$ cat src/rtl/alu_pkg.sv
`default_nettype none
// ============================================================================
//  Module   : alu_pkg
//  Brief    : Shared opcode and state encodings for the multi-cycle ALU.
//  Revision : 1.0 - initial release
// ============================================================================
package alu_pkg;

    // 3-bit ALU opcodes as presented on aluCtl
    localparam logic [2:0] OP_ADD   = 3'd0;
    localparam logic [2:0] OP_SUB   = 3'd1;
    localparam logic [2:0] OP_BUMPP = 3'd2;
    localparam logic [2:0] OP_BUMPM = 3'd3;
    localparam logic [2:0] OP_MUL   = 3'd4;
    localparam logic [2:0] OP_DIV   = 3'd5;
    localparam logic [2:0] OP_MOD   = 3'd6;
    localparam logic [2:0] OP_PASS  = 3'd7;

    // Control state machine encoding
    typedef enum logic [1:0] {
        ST_IDLE = 2'd0,
        ST_MUL  = 2'd1,
        ST_DIV  = 2'd2,
        ST_FIX  = 2'd3
    } state_t;

endpackage
`default_nettype wire

$ cat src/rtl/alu_mc_if.sv
`default_nettype none
// ============================================================================
//  Module   : alu_mc_if
//  Brief    : Request/result bundle between the control unit and alu_mc.
//  Revision : 1.0 - initial release
// ============================================================================
interface alu_mc_if #(
    parameter int WIDTH = 8
) ();
    logic             start;
    logic [2:0]       aluCtl;
    logic [WIDTH-1:0] inR;
    logic [WIDTH-1:0] inM;
    logic             busy;
    logic             done;
    logic [WIDTH-1:0] aluOut;
    logic             flagZ;
    logic             flagN;
    logic             flagV;
    logic             flagE;

    // Requester side (control unit / testbench)
    modport master (
        output start, aluCtl, inR, inM,
        input  busy, done, aluOut, flagZ, flagN, flagV, flagE
    );

    // ALU side
    modport slave (
        input  start, aluCtl, inR, inM,
        output busy, done, aluOut, flagZ, flagN, flagV, flagE
    );
endinterface
`default_nettype wire

$ cat src/rtl/alu_divider.sv
`default_nettype none
// ============================================================================
//  Module   : alu_divider
//  Brief    : Iterative unsigned restoring divider, one quotient bit per
//             load or step. load consumes the operands and also produces the
//             first quotient bit, so WIDTH bits need load + (WIDTH-1) steps.
//  Revision : 1.0 - initial release
// ============================================================================
module alu_divider #(
    parameter int WIDTH = 8
) (
    input  logic             clk,
    input  logic             rst,
    input  logic             load,
    input  logic             step,
    input  logic [WIDTH-1:0] dividend,
    input  logic [WIDTH-1:0] divisor,
    output logic [WIDTH-1:0] quotient,
    output logic [WIDTH-1:0] remainder
);
    logic [WIDTH-1:0] quo_q, quo_d;
    logic [WIDTH-1:0] rem_q, rem_d;
    logic [WIDTH-1:0] dvs_q, dvs_d;
    logic [WIDTH-1:0] src_quo, src_rem, src_dvs;
    logic [WIDTH:0]   trial;
    logic [WIDTH:0]   diff;

    // One restoring step: shift the next dividend bit into the partial
    // remainder, subtract the divisor if it fits, shift the quotient bit in.
    always_comb begin
        src_quo = load ? dividend : quo_q;
        src_rem = load ? '0       : rem_q;
        src_dvs = load ? divisor  : dvs_q;
        trial   = {src_rem, src_quo[WIDTH-1]};
        diff    = trial - {1'b0, src_dvs};
        quo_d   = quo_q;
        rem_d   = rem_q;
        dvs_d   = dvs_q;
        if (load || step) begin
            dvs_d = src_dvs;
            if (!diff[WIDTH]) begin
                rem_d = diff[WIDTH-1:0];
                quo_d = {src_quo[WIDTH-2:0], 1'b1};
            end else begin
                rem_d = trial[WIDTH-1:0];
                quo_d = {src_quo[WIDTH-2:0], 1'b0};
            end
        end
    end

    // Divider working registers
    always_ff @(posedge clk or posedge rst) begin
        if (rst) begin
            quo_q <= '0;
            rem_q <= '0;
            dvs_q <= '0;
        end else begin
            quo_q <= quo_d;
            rem_q <= rem_d;
            dvs_q <= dvs_d;
        end
    end

    assign quotient  = quo_q;
    assign remainder = rem_q;

endmodule
`default_nettype wire

$ cat src/rtl/alu_mc.sv
`default_nettype none
// ============================================================================
//  Module   : alu_mc
//  Brief    : Parametrised multi-cycle ALU: single-cycle add/sub/bump/pass,
//             iterative signed multiply, divide and modulo, start/done
//             handshake with busy stall, registered result and flags.
//  Revision : 1.0 - initial release
// ============================================================================
module alu_mc
    import alu_pkg::*;
#(
    parameter int WIDTH = 8
) (
    input  logic    clk,
    input  logic    rst,
    alu_mc_if.slave bus
);
    localparam int CW = $clog2(WIDTH);
    localparam int PW = 2 * WIDTH;

    state_t           state_q, state_d;
    logic [CW-1:0]    cnt_q, cnt_d;
    logic [2:0]       op_q, op_d;
    logic             qneg_q, qneg_d;     // sign of product / quotient
    logic             rneg_q, rneg_d;     // sign of dividend (remainder sign)
    logic [PW-1:0]    acc_q, acc_d;
    logic [PW-1:0]    mcand_q, mcand_d;
    logic [WIDTH-1:0] mplier_q, mplier_d;
    logic [WIDTH-1:0] alu_out_q, alu_out_d;
    logic             flag_v_q, flag_v_d;
    logic             flag_e_q, flag_e_d;
    logic             done_q, done_d;

    logic [WIDTH-1:0] mag_r, mag_m;
    logic [WIDTH-1:0] quick_res;
    logic             quick_v;
    logic [PW-1:0]    acc_next;
    logic [PW-1:0]    prod;
    logic             div_load, div_step;
    logic [WIDTH-1:0] div_quo, div_rem;

    // Operand magnitudes; the most negative value maps to 2^(WIDTH-1) unsigned
    assign mag_r = bus.inR[WIDTH-1] ? ('0 - bus.inR) : bus.inR;
    assign mag_m = bus.inM[WIDTH-1] ? ('0 - bus.inM) : bus.inM;

    // Single-cycle results and their signed-overflow flags
    always_comb begin
        quick_res = bus.inR;
        quick_v   = 1'b0;
        case (bus.aluCtl)
            OP_ADD: begin
                quick_res = bus.inR + bus.inM;
                quick_v   = (bus.inR[WIDTH-1] == bus.inM[WIDTH-1]) &&
                            (quick_res[WIDTH-1] != bus.inR[WIDTH-1]);
            end
            OP_SUB: begin
                quick_res = bus.inR - bus.inM;
                quick_v   = (bus.inR[WIDTH-1] != bus.inM[WIDTH-1]) &&
                            (quick_res[WIDTH-1] != bus.inR[WIDTH-1]);
            end
            OP_BUMPP: begin
                quick_res = bus.inM + 1'b1;
                quick_v   = !bus.inM[WIDTH-1] && quick_res[WIDTH-1];
            end
            OP_BUMPM: begin
                quick_res = bus.inM - 1'b1;
                quick_v   = bus.inM[WIDTH-1] && !quick_res[WIDTH-1];
            end
            default: begin
                quick_res = bus.inR;
                quick_v   = 1'b0;
            end
        endcase
    end

    // Control FSM next-state, multiply datapath and result/flag update
    always_comb begin
        state_d   = state_q;
        cnt_d     = cnt_q;
        op_d      = op_q;
        qneg_d    = qneg_q;
        rneg_d    = rneg_q;
        acc_d     = acc_q;
        mcand_d   = mcand_q;
        mplier_d  = mplier_q;
        alu_out_d = alu_out_q;
        flag_v_d  = flag_v_q;
        flag_e_d  = flag_e_q;
        done_d    = 1'b0;
        div_load  = 1'b0;
        div_step  = 1'b0;
        acc_next  = acc_q + (mplier_q[0] ? mcand_q : '0);
        prod      = qneg_q ? ('0 - acc_next) : acc_next;

        case (state_q)
            ST_IDLE: begin
                if (bus.start) begin
                    op_d   = bus.aluCtl;
                    qneg_d = bus.inR[WIDTH-1] ^ bus.inM[WIDTH-1];
                    rneg_d = bus.inR[WIDTH-1];
                    cnt_d  = CW'(1);
                    case (bus.aluCtl)
                        OP_MUL: begin
                            // first partial product is folded into the accept edge
                            acc_d    = mag_m[0] ? {{WIDTH{1'b0}}, mag_r} : '0;
                            mcand_d  = {{(WIDTH-1){1'b0}}, mag_r, 1'b0};
                            mplier_d = mag_m >> 1;
                            state_d  = ST_MUL;
                        end
                        OP_DIV, OP_MOD: begin
                            if (bus.inM == '0) begin
                                alu_out_d = '0;
                                flag_v_d  = 1'b0;
                                flag_e_d  = 1'b1;
                                done_d    = 1'b1;
                            end else begin
                                div_load = 1'b1;
                                state_d  = ST_DIV;
                            end
                        end
                        default: begin
                            alu_out_d = quick_res;
                            flag_v_d  = quick_v;
                            flag_e_d  = 1'b0;
                            done_d    = 1'b1;
                        end
                    endcase
                end
            end
            ST_MUL: begin
                acc_d    = acc_next;
                mcand_d  = mcand_q << 1;
                mplier_d = mplier_q >> 1;
                cnt_d    = cnt_q + CW'(1);
                if (cnt_q == CW'(WIDTH - 1)) begin
                    // overflow unless the upper WIDTH+1 bits are a pure sign extension
                    alu_out_d = prod[WIDTH-1:0];
                    flag_v_d  = !((&prod[PW-1:WIDTH-1]) || !(|prod[PW-1:WIDTH-1]));
                    flag_e_d  = 1'b0;
                    done_d    = 1'b1;
                    state_d   = ST_IDLE;
                end
            end
            ST_DIV: begin
                div_step = 1'b1;
                cnt_d    = cnt_q + CW'(1);
                if (cnt_q == CW'(WIDTH - 1)) begin
                    state_d = ST_FIX;
                end
            end
            ST_FIX: begin
                if (op_q == OP_DIV) begin
                    // a positive quotient of magnitude 2^(WIDTH-1) only arises from min / -1
                    alu_out_d = qneg_q ? ('0 - div_quo) : div_quo;
                    flag_v_d  = !qneg_q && div_quo[WIDTH-1];
                end else begin
                    alu_out_d = rneg_q ? ('0 - div_rem) : div_rem;
                    flag_v_d  = 1'b0;
                end
                flag_e_d = 1'b0;
                done_d   = 1'b1;
                state_d  = ST_IDLE;
            end
            default: begin
                state_d = ST_IDLE;
            end
        endcase
    end

    // State, operand and result registers
    always_ff @(posedge clk or posedge rst) begin
        if (rst) begin
            state_q   <= ST_IDLE;
            cnt_q     <= '0;
            op_q      <= OP_ADD;
            qneg_q    <= 1'b0;
            rneg_q    <= 1'b0;
            acc_q     <= '0;
            mcand_q   <= '0;
            mplier_q  <= '0;
            alu_out_q <= '0;
            flag_v_q  <= 1'b0;
            flag_e_q  <= 1'b0;
            done_q    <= 1'b0;
        end else begin
            state_q   <= state_d;
            cnt_q     <= cnt_d;
            op_q      <= op_d;
            qneg_q    <= qneg_d;
            rneg_q    <= rneg_d;
            acc_q     <= acc_d;
            mcand_q   <= mcand_d;
            mplier_q  <= mplier_d;
            alu_out_q <= alu_out_d;
            flag_v_q  <= flag_v_d;
            flag_e_q  <= flag_e_d;
            done_q    <= done_d;
        end
    end

    alu_divider #(
        .WIDTH (WIDTH)
    ) u_divider (
        .clk       (clk),
        .rst       (rst),
        .load      (div_load),
        .step      (div_step),
        .dividend  (mag_r),
        .divisor   (mag_m),
        .quotient  (div_quo),
        .remainder (div_rem)
    );

    assign bus.busy   = (state_q != ST_IDLE);
    assign bus.done   = done_q;
    assign bus.aluOut = alu_out_q;
    assign bus.flagZ  = (alu_out_q == '0);
    assign bus.flagN  = alu_out_q[WIDTH-1];
    assign bus.flagV  = flag_v_q;
    assign bus.flagE  = flag_e_q;

endmodule
`default_nettype wire

$ cat src/flat_wrapper.sv
// flat-port wrapper written by rule: the top's interface ports become plain ports
module alu_mc_flat import alu_pkg::*;
#(
    parameter int WIDTH = 8
)
  (clk, rst, bus_start, bus_aluCtl, bus_inR, bus_inM, bus_busy, bus_done, bus_aluOut, bus_flagZ, bus_flagN, bus_flagV, bus_flagE);
  alu_mc_if #(.WIDTH(WIDTH)) bus_i ();
  input  logic clk;
  input  logic rst;
  input wire logic [$bits(bus_i.start)-1:0] bus_start;
  input wire logic [$bits(bus_i.aluCtl)-1:0] bus_aluCtl;
  input wire logic [$bits(bus_i.inR)-1:0] bus_inR;
  input wire logic [$bits(bus_i.inM)-1:0] bus_inM;
  output wire logic [$bits(bus_i.busy)-1:0] bus_busy;
  output wire logic [$bits(bus_i.done)-1:0] bus_done;
  output wire logic [$bits(bus_i.aluOut)-1:0] bus_aluOut;
  output wire logic [$bits(bus_i.flagZ)-1:0] bus_flagZ;
  output wire logic [$bits(bus_i.flagN)-1:0] bus_flagN;
  output wire logic [$bits(bus_i.flagV)-1:0] bus_flagV;
  output wire logic [$bits(bus_i.flagE)-1:0] bus_flagE;
  assign bus_i.start = bus_start;
  assign bus_i.aluCtl = bus_aluCtl;
  assign bus_i.inR = bus_inR;
  assign bus_i.inM = bus_inM;
  assign bus_busy = bus_i.busy;
  assign bus_done = bus_i.done;
  assign bus_aluOut = bus_i.aluOut;
  assign bus_flagZ = bus_i.flagZ;
  assign bus_flagN = bus_i.flagN;
  assign bus_flagV = bus_i.flagV;
  assign bus_flagE = bus_i.flagE;
  alu_mc #(.WIDTH(WIDTH)) u_core (.clk(clk), .rst(rst), .bus(bus_i));
endmodule
$ cat config.mk
export PLATFORM = ihp-sg13g2
export DESIGN_NAME = alu_mc_flat
export DESIGN_NICKNAME = d
export VERILOG_FILES = /design/src/rtl/alu_pkg.sv /design/src/rtl/alu_mc_if.sv /design/src/rtl/alu_divider.sv /design/src/rtl/alu_mc.sv /design/src/flat_wrapper.sv
export SDC_FILE = /design/constraint.sdc
export NUM_CORES = 1
export LEC_CHECK = 0
export ABC_AREA = 1
export BUFFER_PORTS_ARGS = -buffer_cell sg13g2_buf_2
export CAP_MARGIN = 15
export CORE_ASPECT_RATIO = 0.9
export CORE_UTILIZATION = 69
export CTS_BUF_LIST = sg13g2_buf_4 sg13g2_buf_8
export DETAILED_ROUTE_END_ITERATION = 7
export HOLD_SLACK_MARGIN = 0.02
export PLACE_DENSITY = 0.92
export SYNTH_ARGS = -nofsm -noshare
export SYNTH_HDL_FRONTEND = slang
export SYNTH_HIERARCHICAL = 1
export SYNTH_SLANG_ARGS = --single-unit
$ cat constraint.sdc
create_clock -name clk -period 5.9 [get_ports clk]
set_input_delay 1.77 -clock clk [delete_from_list [all_inputs] [get_ports clk]]
set_output_delay 1.77 -clock clk [all_outputs]
set_load 0.005 [all_outputs]
==> results of run 1 <==
## power by group through the flow
stage / clock network [mW] / registers [mW] / logic [mW]
after floorplan: 0 / 1.21 / 1.13
after global placement: 0 / 1.24 / 1.35
after detailed placement: 0 / 1.25 / 1.41
after CTS: 0.372 / 1.24 / 1.43
after global routing: 0.397 / 1.27 / 1.63
final: 0.367 / 1.25 / 1.46
## metal layers
| metal | track usage | part of all wire |
|---|---|---|
| Metal3 | 0.200 | 0.47 |
| Metal4 | 0.00458 | 0.079 |
| Metal2 | 0.294 | 0.45 |
| Metal5 | 0 | 0.0035 |
## Yosys cell counts
master,count
nor3_1,21
mux2_1,5
buf_1,28
buf_16,1
a221oi_1,8
and3_1,2
nand3_1,52
inv_1,157
buf_2,2
dfrbpq_1,83
a21o_1,3
nor2b_1,12
buf_4,2
nand3b_1,3
a21oi_1,84
inv_8,1
nand4_1,3
buf_8,5
nand2_1,153
and2_1,5
or2_1,1
nor2_1,94
nor2_2,9
a22oi_1,35
nand2b_1,18
xor2_1,10
o21ai_1,97
nor4_1,3
a21oi_2,5
xnor2_1,41
nand2_2,39
## cell families (layout without fill, tap and decap cells)
family,count (synthesis),count (layout),share of synthesized area
XOR/XNOR,51,51,0.0624
multiplexers,5,5,0.00765
AO/OA/AOI/OAI,232,232,0.190
flip-flops,83,83,0.343
AND/OR/NAND/NOR,415,415,0.289
buffers and inverters,196,273,0.108
## tightest hold or removal path, stage by stage, from the launching register on
cell,delay (ps)
dfrbpq_1,180
nand2_1,40
o21ai_1,40
## state kept, by name, indices dropped and copies added (netlist names)
signal                      count
u_core/acc_q                   16
u_core/bus.aluOut               8
u_core/bus.done                 1
u_core/bus.flagE                1
u_core/bus.flagV                1
u_core/cnt_q                    3
u_core/mcand_q                 15
u_core/mplier_q                 7
u_core/op_q                     3
u_core/qneg_q                   1
u_core/rneg_q                   1
u_core/state_q                  2
u_core/u_divider/dvs_q          8
u_core/u_divider/quotient       8
u_core/u_divider/remainder      8
## worst paths after layout
check / endpoint
worst min-delay path: u_core/acc_q[13]
worst max-delay path: u_core/u_divider/remainder[1]
worst min register to register: u_core/acc_q[13]
worst max register to register: u_core/u_divider/remainder[1]
min in group asynchronous: u_core/u_divider/dvs_q[4]
max in group asynchronous: u_core/acc_q[13]
## stage by stage
stage               instances  cell area, sq um   util
detailed placement       1029             12100  0.728
global placement         1029             12100  0.728
CTS                      1059             12600  0.756
finish                   1059             12600  0.756
global route             1059             12600  0.756
floorplan                 982             11900      -
## cell usage in the layout (no fill, tap or decap), types with 5 or more instances in the layout
| cell | synthesis | final |
|---|---|---|
| inv_1 | 157 | 170 |
| nand2_1 | 153 | 153 |
| o21ai_1 | 97 | 97 |
| nor2_1 | 94 | 94 |
| a21oi_1 | 84 | 84 |
| dfrbpq_1 | 83 | 83 |
| nand3_1 | 52 | 52 |
| buf_1 | 28 | 50 |
| xnor2_1 | 41 | 41 |
| nand2_2 | 39 | 39 |
| buf_2 | 2 | 35 |
| a22oi_1 | 35 | 35 |
| nor3_1 | 21 | 21 |
| nand2b_1 | 18 | 18 |
| buf_8 | 5 | 16 |
| nor2b_1 | 12 | 12 |
| xor2_1 | 10 | 10 |
| nor2_2 | 9 | 9 |
| a221oi_1 | 8 | 8 |
| a21oi_2 | 5 | 5 |
| and2_1 | 5 | 5 |
| mux2_1 | 5 | 5 |
## layout make-up
type                    instances  area, sq um  share of cell area
multi-input cells             703         6510               0.517
flip-flops and latches         83         4070               0.323
inverters                     158          873              0.0693
repair buffers                 85          680              0.0540
clock buffers                  17          392              0.0311
clock inverters                13         70.8             0.00562
==> summary.log, run 1 <==
INFO  timing         post-route-period-util=0.815
INFO  power          power_per_cell_area=244mW/mm^2
INFO  timing         period_minus_slack=4810ps
INFO  job            cap_violations=0
INFO  power          netSwitchingPower=1.22mW
INFO  clock_tree     post_cts.repair.setup_buffers=0
INFO  outcome        violations_in_the_final_reports=fanout limit
INFO  power          irDropWorstVdd=10.5mV
INFO  route          wl_per_cell=23.4um
INFO  route          metal2_wire_length=11100um
INFO  logic_synthesis synth_largest_type_area_fraction=0.343
INFO  route          total_via_count_after_detailed_routing=6792
INFO  route          routed-wl-metal3=11600um
INFO  route          drt_first_pass_iters=5
INFO  clock_tree     clk_latency=340ps
INFO  placed_design  pre_cts_ws=903ps
INFO  grt            largest_net_degree_at_the_start_of_global_routing=17
INFO  placed_design  dp_hpwl=19500um
INFO  power          switching_share=0.396
INFO  logic_synthesis netlist_top_cells_area=dfrbpq_1 (34%), nand2_1 (9.4%), o21ai_1 (7.4%)
INFO  logic_synthesis synth_seq_cells=83
INFO  die            rows=32
INFO  setup_path     path_delay_family=simple AND/OR/NAND/NOR gates
INFO  clock_tree     clk_path_buf_depth=2
INFO  finish         fin_nets=1070
INFO  timing         max_clock_freq=0.208GHz
INFO  timing         worst_hold_slack=293ps
INFO  power          share_of_power_burned_in_registers=0.405
INFO  route          initial_drc_count=586
INFO  power          power_report.internal_total=1.86mW
INFO  route          drt_wl_total=24700um
INFO  clock_tree     cts.sink_count=83
INFO  logic_synthesis yosysSeqAreaShare=0.343
INFO  timing         timing.final.setup_violations=0
INFO  finish         num_antenna_cells=0
INFO  min_path       hold_depth=2
INFO  logic_synthesis synth.distinct_cells=31
INFO  finish         filler_cell_count=795
INFO  placed_design  io_buffers=35
INFO  timing         fanout_violations=1
INFO  setup_path     crit_path_depth=37
INFO  setup_path     worst_path_most_repeated_cell=nand2_2
INFO  logic_synthesis yosys.area.top_type=dfrbpq_1
INFO  route          routed_vias_inst=6.41
INFO  timing         timing_max_transition_violations_final=0
INFO  die            nWellTaps=0
INFO  route          metal4RoutedLength=1950um
INFO  logic_synthesis yosys_warnings=5
INFO  finish         drive_above_1_share=0.100
INFO  power          finalPower=3.07mW
INFO  setup_path     critical_path_arrival=5030ps
INFO  setup_path     endpoint_kind=register
INFO  clock_tree     tritoncts_clock_tree=done
INFO  grt            first_global_vias=6518
INFO  setup_path     reg2reg_from=u_core/state_q[0]
INFO  setup_path     critical_path.max_fanout=8
INFO  timing         grt_setup_unrepaired=false
INFO  clock_tree     tritoncts.num_buffers=17
INFO  grt            global_route_congestion_overflow_total=0
INFO  clock_tree     cts.hold.buffers_added=0
INFO  setup_path     critical_path.startpoint=bus_inM[1]
INFO  grt            gr-usage-all-layers=0.122
INFO  power          p_comb_frac=0.475
INFO  min_path       worstHoldPathType=reg -> reg
INFO  die            ios=36
INFO  clock_tree     cts-resized-gates=0
INFO  setup_path     reg2reg_slack=2690ps
INFO  setup_path     worst-setup-path-type=in -> reg
INFO  die            core_area=0.0167sqmm
INFO  power          power.leakage=321nW
INFO  die            die_height=159um
INFO  setup_path     cp_max_stage_cell=buf_1
INFO  timing         clock_skew=6.06ps
INFO  setup_path     worstRegToRegCells=30
INFO  route          detail-route-antenna-nets=0
INFO  finish         synthToLayoutAreaGrowth=6.15%
INFO  logic_synthesis synth_nets=1004
INFO  placed_design  routabilityCongestion=0.515
INFO  timing         relSlewSlack=0.759
INFO  setup_path     crit_path_max_incr_delay=230ps
INFO  setup_path     startpoint_type=primary input
INFO  clock_tree     cts_root_buf=buf_4
INFO  timing         postLayoutSetupSlackWorst=1090ps
INFO  grt            grt_first_pass_wirelength=39900um
INFO  clock_tree     htree_num_levels=4
INFO  logic_synthesis postSynthCellCount=982
INFO  outcome        run_status=finished, violations left
INFO  die            chipWidth=173um
INFO  die            dieArea=0.0276sqmm
INFO  setup_path     critPathRequiredTime=6120ps
INFO  logic_synthesis synth.avg_cell_area=12.1squm
INFO  die            initial_core_util=0.712
INFO  min_path       hp-start=u_core/acc_q[13]
INFO  grt            antenna_violations_before_repair=0
INFO  clock_tree     clk_transition_reported_paths=40ps
INFO  power          relative_contribution_of_the_clock_network_to_total_power=0.120
INFO  timing         timing_hold_violations_final=0
INFO  timing         setup_total_negative_slack=0ps
INFO  logic_synthesis synthesis.area=0.0119sqmm
INFO  route          drcViolationCount=0
INFO  setup_path     cp_num_buf_inv=9
INFO  timing         worst-slew-pin-transition=605ps
No activity file was read; power rests on OpenSTA's default activity.
==> run 2: changes to the inputs <==
- CORE_UTILIZATION: 69 -> 58
- PLACE_DENSITY: 0.92 -> 0.82
- clock period: 5.9 -> 4.2 ns (I/O delays scaled with it)
==> run 2 against run 1 <==
  * The flow finishes with violations (fanout limit, setup timing)
  * Hold slack got worse by 4.2 ps
  * Setup slack got worse by 1200 ps
  * Register-to-register slack got worse by 1400 ps
  * Non-clock buffer count rose by 14
  * Final area rose by 0.96%
  * Sequential cell count did not move
  * Critical path depth fell by 4
  * Total power rose by 39%
  * Utilization fell by 12 points
==> summary.log, run 2 (synthesis results as in run 1) <==
INFO  grt            first_global_vias=6413 [was 6518]
INFO  route          total_via_count_after_detailed_routing=6682 [was 6792]
INFO  grt            gr-usage-all-layers=0.104 [was 0.122]
INFO  finish         final_cell_mix=inv_1 (170), nand2_1 (153), o21ai_1 (97), nor2_1 (93), a21oi_1 (84) [was inv_1 (170), nand2_1 (153), o21ai_1 (97), nor2_1 (94), a21oi_1 (84)]
INFO  power          p_comb_frac=0.469 [was 0.475]
INFO  timing         worst-slew-pin-transition=545ps [was 605 ps]
INFO  die            nWellTaps=0 [unchanged]
INFO  timing         clock_skew=5.92ps [was 6.06 ps]
INFO  finish         multi_input_area=0.00652sqmm [was 0.00651 sq mm]
INFO  finish         largest_registers=u_core/acc_q: 16 flops, u_core/mcand_q: 15 flops [unchanged]
INFO  setup_path     critical_path.startpoint=bus_inM[1] [unchanged]
INFO  clock_tree     cts.sink_count=83 [unchanged]
INFO  die            dieArea=0.0317sqmm [was 0.0276 sq mm]
INFO  finish         filler_cell_count=1095 [was 795]
INFO  clock_tree     htree_num_levels=4 [unchanged]
INFO  setup_path     critical_path.max_fanout=8 [unchanged]
INFO  route          drt_wl_total=24500um [was 24700 um]
INFO  placed_design  dpl.cell_count=1026 [was 1029]
INFO  finish         synthToLayoutAreaGrowth=7.17% [was 6.15%]
INFO  timing         setup_total_negative_slack=-256ps [was 0 ps]
INFO  outcome        run_status=finished, violations left [unchanged]
INFO  die            rows=35 [was 32]
INFO  finish         fin_nets=1084 [was 1070]
INFO  clock_tree     tritoncts.num_buffers=17 [unchanged]
INFO  placed_design  routabilityCongestion=0.505 [was 0.515]
INFO  clock_tree     clk_latency=230ps [was 340 ps]
INFO  grt            grt_first_pass_wirelength=38500um [was 39900 um]
INFO  setup_path     cp_num_buf_inv=23 [was 9]
INFO  power          power_per_cell_area=337mW/mm^2 [was 244 mW/mm^2]
INFO  die            initial_core_util=0.597 [was 0.712]
INFO  setup_path     critPathRequiredTime=4300ps [was 6120 ps]
INFO  setup_path     startpoint_type=primary input [unchanged]
INFO  timing         period_minus_slack=4270ps
INFO  route          metal2_wire_length=10800um [was 11100 um]
INFO  setup_path     path_delay_family=buffers and inverters [was simple AND/OR/NAND/NOR gates]
INFO  timing         postLayoutSetupSlackWorst=-73.9ps [was 1090 ps]
INFO  setup_path     worst_path_most_repeated_cell=buf_1 [was nand2_2]
INFO  timing         timing.final.setup_violations=5 [was 0]
INFO  setup_path     worst-setup-path-type=in -> reg [unchanged]
INFO  outcome        violations_in_the_final_reports=fanout limit, setup timing [was fanout limit]
INFO  setup_path     endpoint_kind=register [unchanged]
INFO  power          power_report.internal_total=2.62mW [was 1.86 mW]
INFO  grt            largest_net_degree_at_the_start_of_global_routing=17 [unchanged]
INFO  finish         largest_reg_flops=16 [unchanged]
INFO  route          routed_vias_inst=6.23 [was 6.41]
INFO  timing         fanout_violations=1 [unchanged]
INFO  placed_design  dp_hpwl=19300um [was 19500 um]
INFO  route          drt_first_pass_iters=5 [unchanged]
INFO  route          metal4RoutedLength=1570um [was 1950 um]
INFO  power          switching_share=0.388 [was 0.396]
INFO  route          detail-route-antenna-nets=0 [unchanged]
INFO  power          relative_contribution_of_the_clock_network_to_total_power=0.123 [was 0.120]
INFO  die            die_height=171um [was 159 um]
INFO  die            ios=36 [unchanged]
INFO  finish         final-seq-area=0.00407sqmm [unchanged]
INFO  setup_path     crit_path_max_incr_delay=220ps [was 230 ps]
INFO  setup_path     reg2reg_from=u_core/state_q[0] [unchanged]
INFO  timing         post-route-period-util=1.02
INFO  finish         post_layout_nonfiller_instances=1073 [was 1059]
INFO  grt            global_route_congestion_overflow_total=0 [unchanged]
INFO  finish         num_antenna_cells=0 [unchanged]
INFO  grt            antenna_violations_before_repair=0 [unchanged]
INFO  power          power.leakage=503nW [was 321 nW]
INFO  min_path       hp-start=u_core/mcand_q[13] [was u_core/acc_q[13]]
INFO  finish         largest_register=u_core/acc_q [unchanged]
INFO  clock_tree     cts_root_buf=buf_8 [was buf_4]
INFO  min_path       worstHoldPathType=reg -> reg [unchanged]
INFO  power          share_of_power_burned_in_registers=0.408 [was 0.405]
INFO  finish         drive_above_1_share=0.101 [was 0.100]
INFO  die            chipWidth=186um [was 173 um]
INFO  route          initial_drc_count=566 [was 586]
INFO  route          routed-wl-metal3=12100um [was 11600 um]
INFO  clock_tree     tritoncts_clock_tree=done [unchanged]
INFO  die            core_area=0.0199sqmm [was 0.0167 sq mm]
INFO  job            cap_violations=0 [unchanged]
INFO  power          irDropWorstVdd=9.35mV [was 10.5 mV]
INFO  route          drcViolationCount=0 [unchanged]
INFO  setup_path     critical_path_arrival=4370ps [was 5030 ps]
INFO  finish         layout_commonest_cell=inv_1 [unchanged]
INFO  route          wl_per_cell=22.9um [was 23.4 um]
INFO  clock_tree     cts.hold.buffers_added=0 [unchanged]
INFO  placed_design  io_buffers=35 [unchanged]
INFO  timing         max_clock_freq=0.234GHz
INFO  timing         relSlewSlack=0.783 [was 0.759]
INFO  timing         timing_max_transition_violations_final=0 [unchanged]
INFO  timing         timing_hold_violations_final=0 [unchanged]
INFO  clock_tree     clk_transition_reported_paths=30ps [was 40 ps]
INFO  power          netSwitchingPower=1.66mW [was 1.22 mW]
INFO  clock_tree     clk_path_buf_depth=2 [unchanged]
INFO  setup_path     cp_max_stage_cell=o21ai_1 [was buf_1]
[run 2: cell count changes in the layout (fill, tap and decap cells not counted)]
cell,delta
nor2_1,-1
buf_1,+13
nor2_2,+1
buf_8,+1
[run 2: layer usage]
layer	track usage	vias up	share of wire
Metal1	-	3403	-
Metal2	0.235	3011	0.44
Metal3	0.185	260	0.49
Metal4	0.000850	8	0.064
Metal5	0	-	0.0014
[run 2: path summary, 6_finish.rpt]
path | to | slack, ps | depth (start not counted)
hold reg to reg | u_core/mcand_q[13] | 290 | 2
setup / recovery | u_core/bus.aluOut[5] | -70 | 33
setup reg to reg | u_core/bus.aluOut[6] | 1330 | 25
hold / removal | u_core/mcand_q[13] | 290 | 2
min in group asynchronous | u_core/u_divider/dvs_q[6] | 1300 | 2
max in group asynchronous | u_core/state_q[1] | 2080 | 5
[run 2: what timing repair did]
| action | 4_1_cts | 5_1_grt |
|---|---|---|
| gates resized for setup | 0 | 2 |
| endpoints found under the setup margin | 0 | 2 |
| setup buffers | 0 | 17 |
[run 2: power groups by stage]
stage / registers [mW] / clock network, mW / logic, mW
final: 1.75 / 0.528 / 2.01
after global routing: 1.78 / 0.566 / 2.26
after CTS: 1.75 / 0.532 / 1.97
after detailed placement: 1.76 / 0 / 1.95
after global placement: 1.75 / 0 / 1.90
after floorplan: 1.70 / 0 / 1.58
[run 2: through the flow]
stage	hold WS (ps)	utilization	setup WS (ps)	area (sq um)	power [mW]
CTS	292	0.633	305	12600	4.24
global placement	278	0.609	248	12100	3.65
finish	289	0.640	-73.9	12700	4.29
floorplan	265	-	566	11900	3.28
global route	304	0.640	-235	12700	4.60
detailed placement	282	0.609	85.1	12100	3.71
[run 2: worst min-delay path, delay by kind of cell, from the launching register on]
family | cells | cell delay [ps]
DFF | 1 | 180
AOI/OAI and AO/OA | 1 | 40
and+or+nand+nor | 1 | 40
[run 2: layout make-up]
type,count,area share
multi-input cells,703,0.512
flip-flops and latches,83,0.320
repair buffers,99,0.0621
clock inverters,13,0.00556
clock buffers,17,0.0315
inverters,158,0.0686
==> run 3: changes to the inputs <==
==> constraint.sdc (replaced) <==
create_clock -name clk -period 4.2 [get_ports clk]
set_input_delay 0.21 -clock clk [delete_from_list [all_inputs] [get_ports clk]]
set_output_delay 0.21 -clock clk [all_outputs]
set_load 0.005 [all_outputs]
==> run 3 against run 2 <==
  * Critical path depth rose by 4
  * Register-to-register slack lost 290 ps
  * Die area unchanged
  * Hold slack got worse by 67 ps
  * Highest routed layer unchanged
  * Via count fell by 2.1%
  * Wire length fell by 2.6%
  * Final area down 1.2%
  * Setup slack improved by 1000 ps
  * The flow finishes with violations (fanout limit)
  * Clock-buffer cell count did not move
  * Maximum frequency increased by 32%
==> summary.log, run 3 (synthesis results as in run 1) <==
INFO  die            rows=35 [unchanged]
INFO  die            nWellTaps=0 [unchanged]
INFO  route          detail-route-antenna-nets=0 [unchanged]
INFO  timing         worst-slew-pin-transition=596ps [was 545 ps]
INFO  clock_tree     clk_transition_reported_paths=30ps [about the same]
INFO  setup_path     cp_max_stage_cell=buf_1 [was o21ai_1]
INFO  finish         final_cell_mix=inv_1 (170), nand2_1 (153), o21ai_1 (97), nor2_1 (94), a21oi_1 (84) [was inv_1 (170), nand2_1 (153), o21ai_1 (97), nor2_1 (93), a21oi_1 (84)]
INFO  timing         postLayoutSetupSlackWorst=969ps [was -73.9 ps]
INFO  setup_path     crit_path_max_incr_delay=230ps [was 220 ps]
INFO  timing         period_minus_slack=3230ps [was 4270 ps]
INFO  finish         fin_nets=1065 [was 1084]
INFO  clock_tree     tritoncts.num_buffers=17 [unchanged]
INFO  setup_path     startpoint_type=primary input [unchanged]
INFO  power          p_comb_frac=0.465 [was 0.469]
INFO  grt            gr-usage-all-layers=0.103 [was 0.104]
INFO  outcome        run_status=finished, violations left [unchanged]
INFO  grt            global_route_congestion_overflow_total=0 [unchanged]
INFO  route          total_via_count_after_detailed_routing=6539 [was 6682]
INFO  power          irDropWorstVdd=6.87mV [was 9.35 mV]
INFO  power          switching_share=0.387 [was 0.388]
INFO  setup_path     path_delay_family=simple AND/OR/NAND/NOR gates [was buffers and inverters]
INFO  timing         timing_hold_violations_final=0 [unchanged]
INFO  timing         post-route-period-util=0.769 [was 1.02]
INFO  route          initial_drc_count=433 [was 566]
INFO  clock_tree     cts.hold.buffers_added=0 [unchanged]
INFO  setup_path     critPathRequiredTime=4310ps [was 4300 ps]
INFO  setup_path     endpoint_kind=register [unchanged]
INFO  finish         layout_commonest_cell=inv_1 [unchanged]
INFO  clock_tree     cts.sink_count=83 [unchanged]
INFO  grt            grt_first_pass_wirelength=37900um [was 38500 um]
INFO  placed_design  io_buffers=35 [unchanged]
INFO  die            die_height=171um [unchanged]
INFO  route          routed_vias_inst=6.20 [was 6.23]
INFO  setup_path     critical_path_arrival=3340ps [was 4370 ps]
INFO  power          relative_contribution_of_the_clock_network_to_total_power=0.125 [was 0.123]
INFO  clock_tree     htree_num_levels=4 [unchanged]
INFO  placed_design  pre_cts_ws=818ps [was 85.1 ps]
INFO  finish         largest_registers=u_core/acc_q: 16 flops, u_core/mcand_q: 15 flops [unchanged]
INFO  route          drt_first_pass_iters=4 [was 5]
INFO  finish         largest_reg_flops=16 [unchanged]
INFO  setup_path     worst-setup-path-type=in -> reg [unchanged]
INFO  timing         relSlewSlack=0.762 [was 0.783]
INFO  setup_path     cp_num_buf_inv=9 [was 23]
INFO  die            ios=36 [unchanged]
INFO  clock_tree     clk_path_buf_depth=2 [unchanged]
INFO  power          power_report.internal_total=2.61mW [was 2.62 mW]
INFO  finish         synthToLayoutAreaGrowth=5.92% [was 7.17%]
INFO  route          drt_wl_total=23900um [was 24500 um]
INFO  timing         timing_max_transition_violations_final=0 [unchanged]
INFO  clock_tree     post_cts.repair.setup_buffers=0 [unchanged]
INFO  grt            largest_net_degree_at_the_start_of_global_routing=17 [unchanged]
INFO  job            cap_violations=0 [unchanged]
INFO  finish         largest_register=u_core/acc_q [unchanged]
INFO  die            initial_core_util=0.597 [unchanged]
INFO  grt            first_global_vias=6334 [was 6413]
INFO  setup_path     critical_path.max_fanout=8 [unchanged]
INFO  min_path       worstHoldPathType=in -> reg [was reg -> reg]
INFO  die            chipWidth=186um [unchanged]
INFO  placed_design  dp_hpwl=19100um [was 19300 um]
INFO  timing         clock_skew=5.80ps [was 5.92 ps]
INFO  die            dieArea=0.0317sqmm [unchanged]
INFO  finish         num_antenna_cells=0 [unchanged]
INFO  power          power.leakage=512nW [was 503 nW]
INFO  route          wl_per_cell=22.7um [was 22.9 um]
INFO  grt            antenna_violations_before_repair=0 [unchanged]
INFO  timing         fanout_violations=1 [unchanged]
INFO  clock_tree     tritoncts_clock_tree=done [unchanged]
INFO  die            core_area=0.0199sqmm [unchanged]
INFO  clock_tree     cts-resized-gates=0 [unchanged]
INFO  placed_design  routabilityCongestion=0.501 [was 0.505]
INFO  timing         grt_setup_unrepaired=false
INFO  power          netSwitchingPower=1.65mW [was 1.66 mW]
INFO  timing         timing.final.setup_violations=0 [was 5]
INFO  finish         drive_above_1_share=0.101 [about the same]
INFO  timing         setup_total_negative_slack=0ps [was -256 ps]
INFO  power          power_per_cell_area=339mW/mm^2 [was 337 mW/mm^2]
INFO  clock_tree     clk_latency=230ps [about the same]
INFO  power          share_of_power_burned_in_registers=0.410 [was 0.408]
INFO  route          drcViolationCount=0 [unchanged]
INFO  clock_tree     cts_root_buf=buf_8 [unchanged]
INFO  outcome        violations_in_the_final_reports=fanout limit [was fanout limit, setup timing]
INFO  timing         max_clock_freq=0.310GHz [was 0.234 GHz]
INFO  setup_path     worst_path_most_repeated_cell=nand2_2 [was buf_1]
==> run 3: path summary, 6_finish.rpt <==
check | startpoint | endpoint | slack, ps | cells past startpoint
hold / removal | bus_aluCtl[0] | u_core/op_q[0] | 220 | 3
min in group asynchronous | rst | u_core/mplier_q[5] | 300 | 2
max in group asynchronous | rst | u_core/acc_q[0] | 3070 | 5
setup reg to reg | u_core/state_q[0] | u_core/u_divider/remainder[0] | 1040 | 30
setup / recovery | bus_inM[1] | u_core/u_divider/remainder[0] | 970 | 37
hold reg to reg | u_core/mcand_q[9] | u_core/mcand_q[9] | 290 | 2
==> run 3: metrics by stage <==
step	area (sq um)	hold slack, ps	utilization	cells	power, mW
after floorplan	11900	265	-	982	3.28
after global placement	12100	278	0.609	1024	3.66
after detailed placement	12100	282	0.609	1024	3.71
after CTS	12600	204	0.632	1054	4.25
after global routing	12600	198	0.632	1054	4.58
final	12600	222	0.632	1054	4.26
==> run 3: area by class of cell <==
cell class	instances	area (sq um)
fillers	1088	7310
multi-input cells	703	6510
flip-flops and latches	83	4070
inverters	158	873
repair buffers	80	644
clock buffers	17	401
clock inverters	13	70.8
==> run 3: power groups by stage <==
stage / Sequential [mW] / Clock [mW] / Combinational, mW
after floorplan: 1.70 / 0 / 1.58
after global placement: 1.75 / 0 / 1.91
after detailed placement: 1.76 / 0 / 1.95
after CTS: 1.75 / 0.538 / 1.96
after global routing: 1.78 / 0.574 / 2.23
final: 1.75 / 0.535 / 1.98
==> run 3: worst min-delay path, cell delays in order <==
cell	delay (ps)
buf_2	80
inv_1	70
a21oi_1	60
==> run 3: per-layer routing <==
metal / routed length (um) / vias up / track usage
Metal3: 11700 / 191 / 0.181
Metal1: - / 3371 / -
Metal5: 189 / - / 0.00304
Metal4: 932 / 4 / 0.000567
Metal2: 11100 / 2973 / 0.232
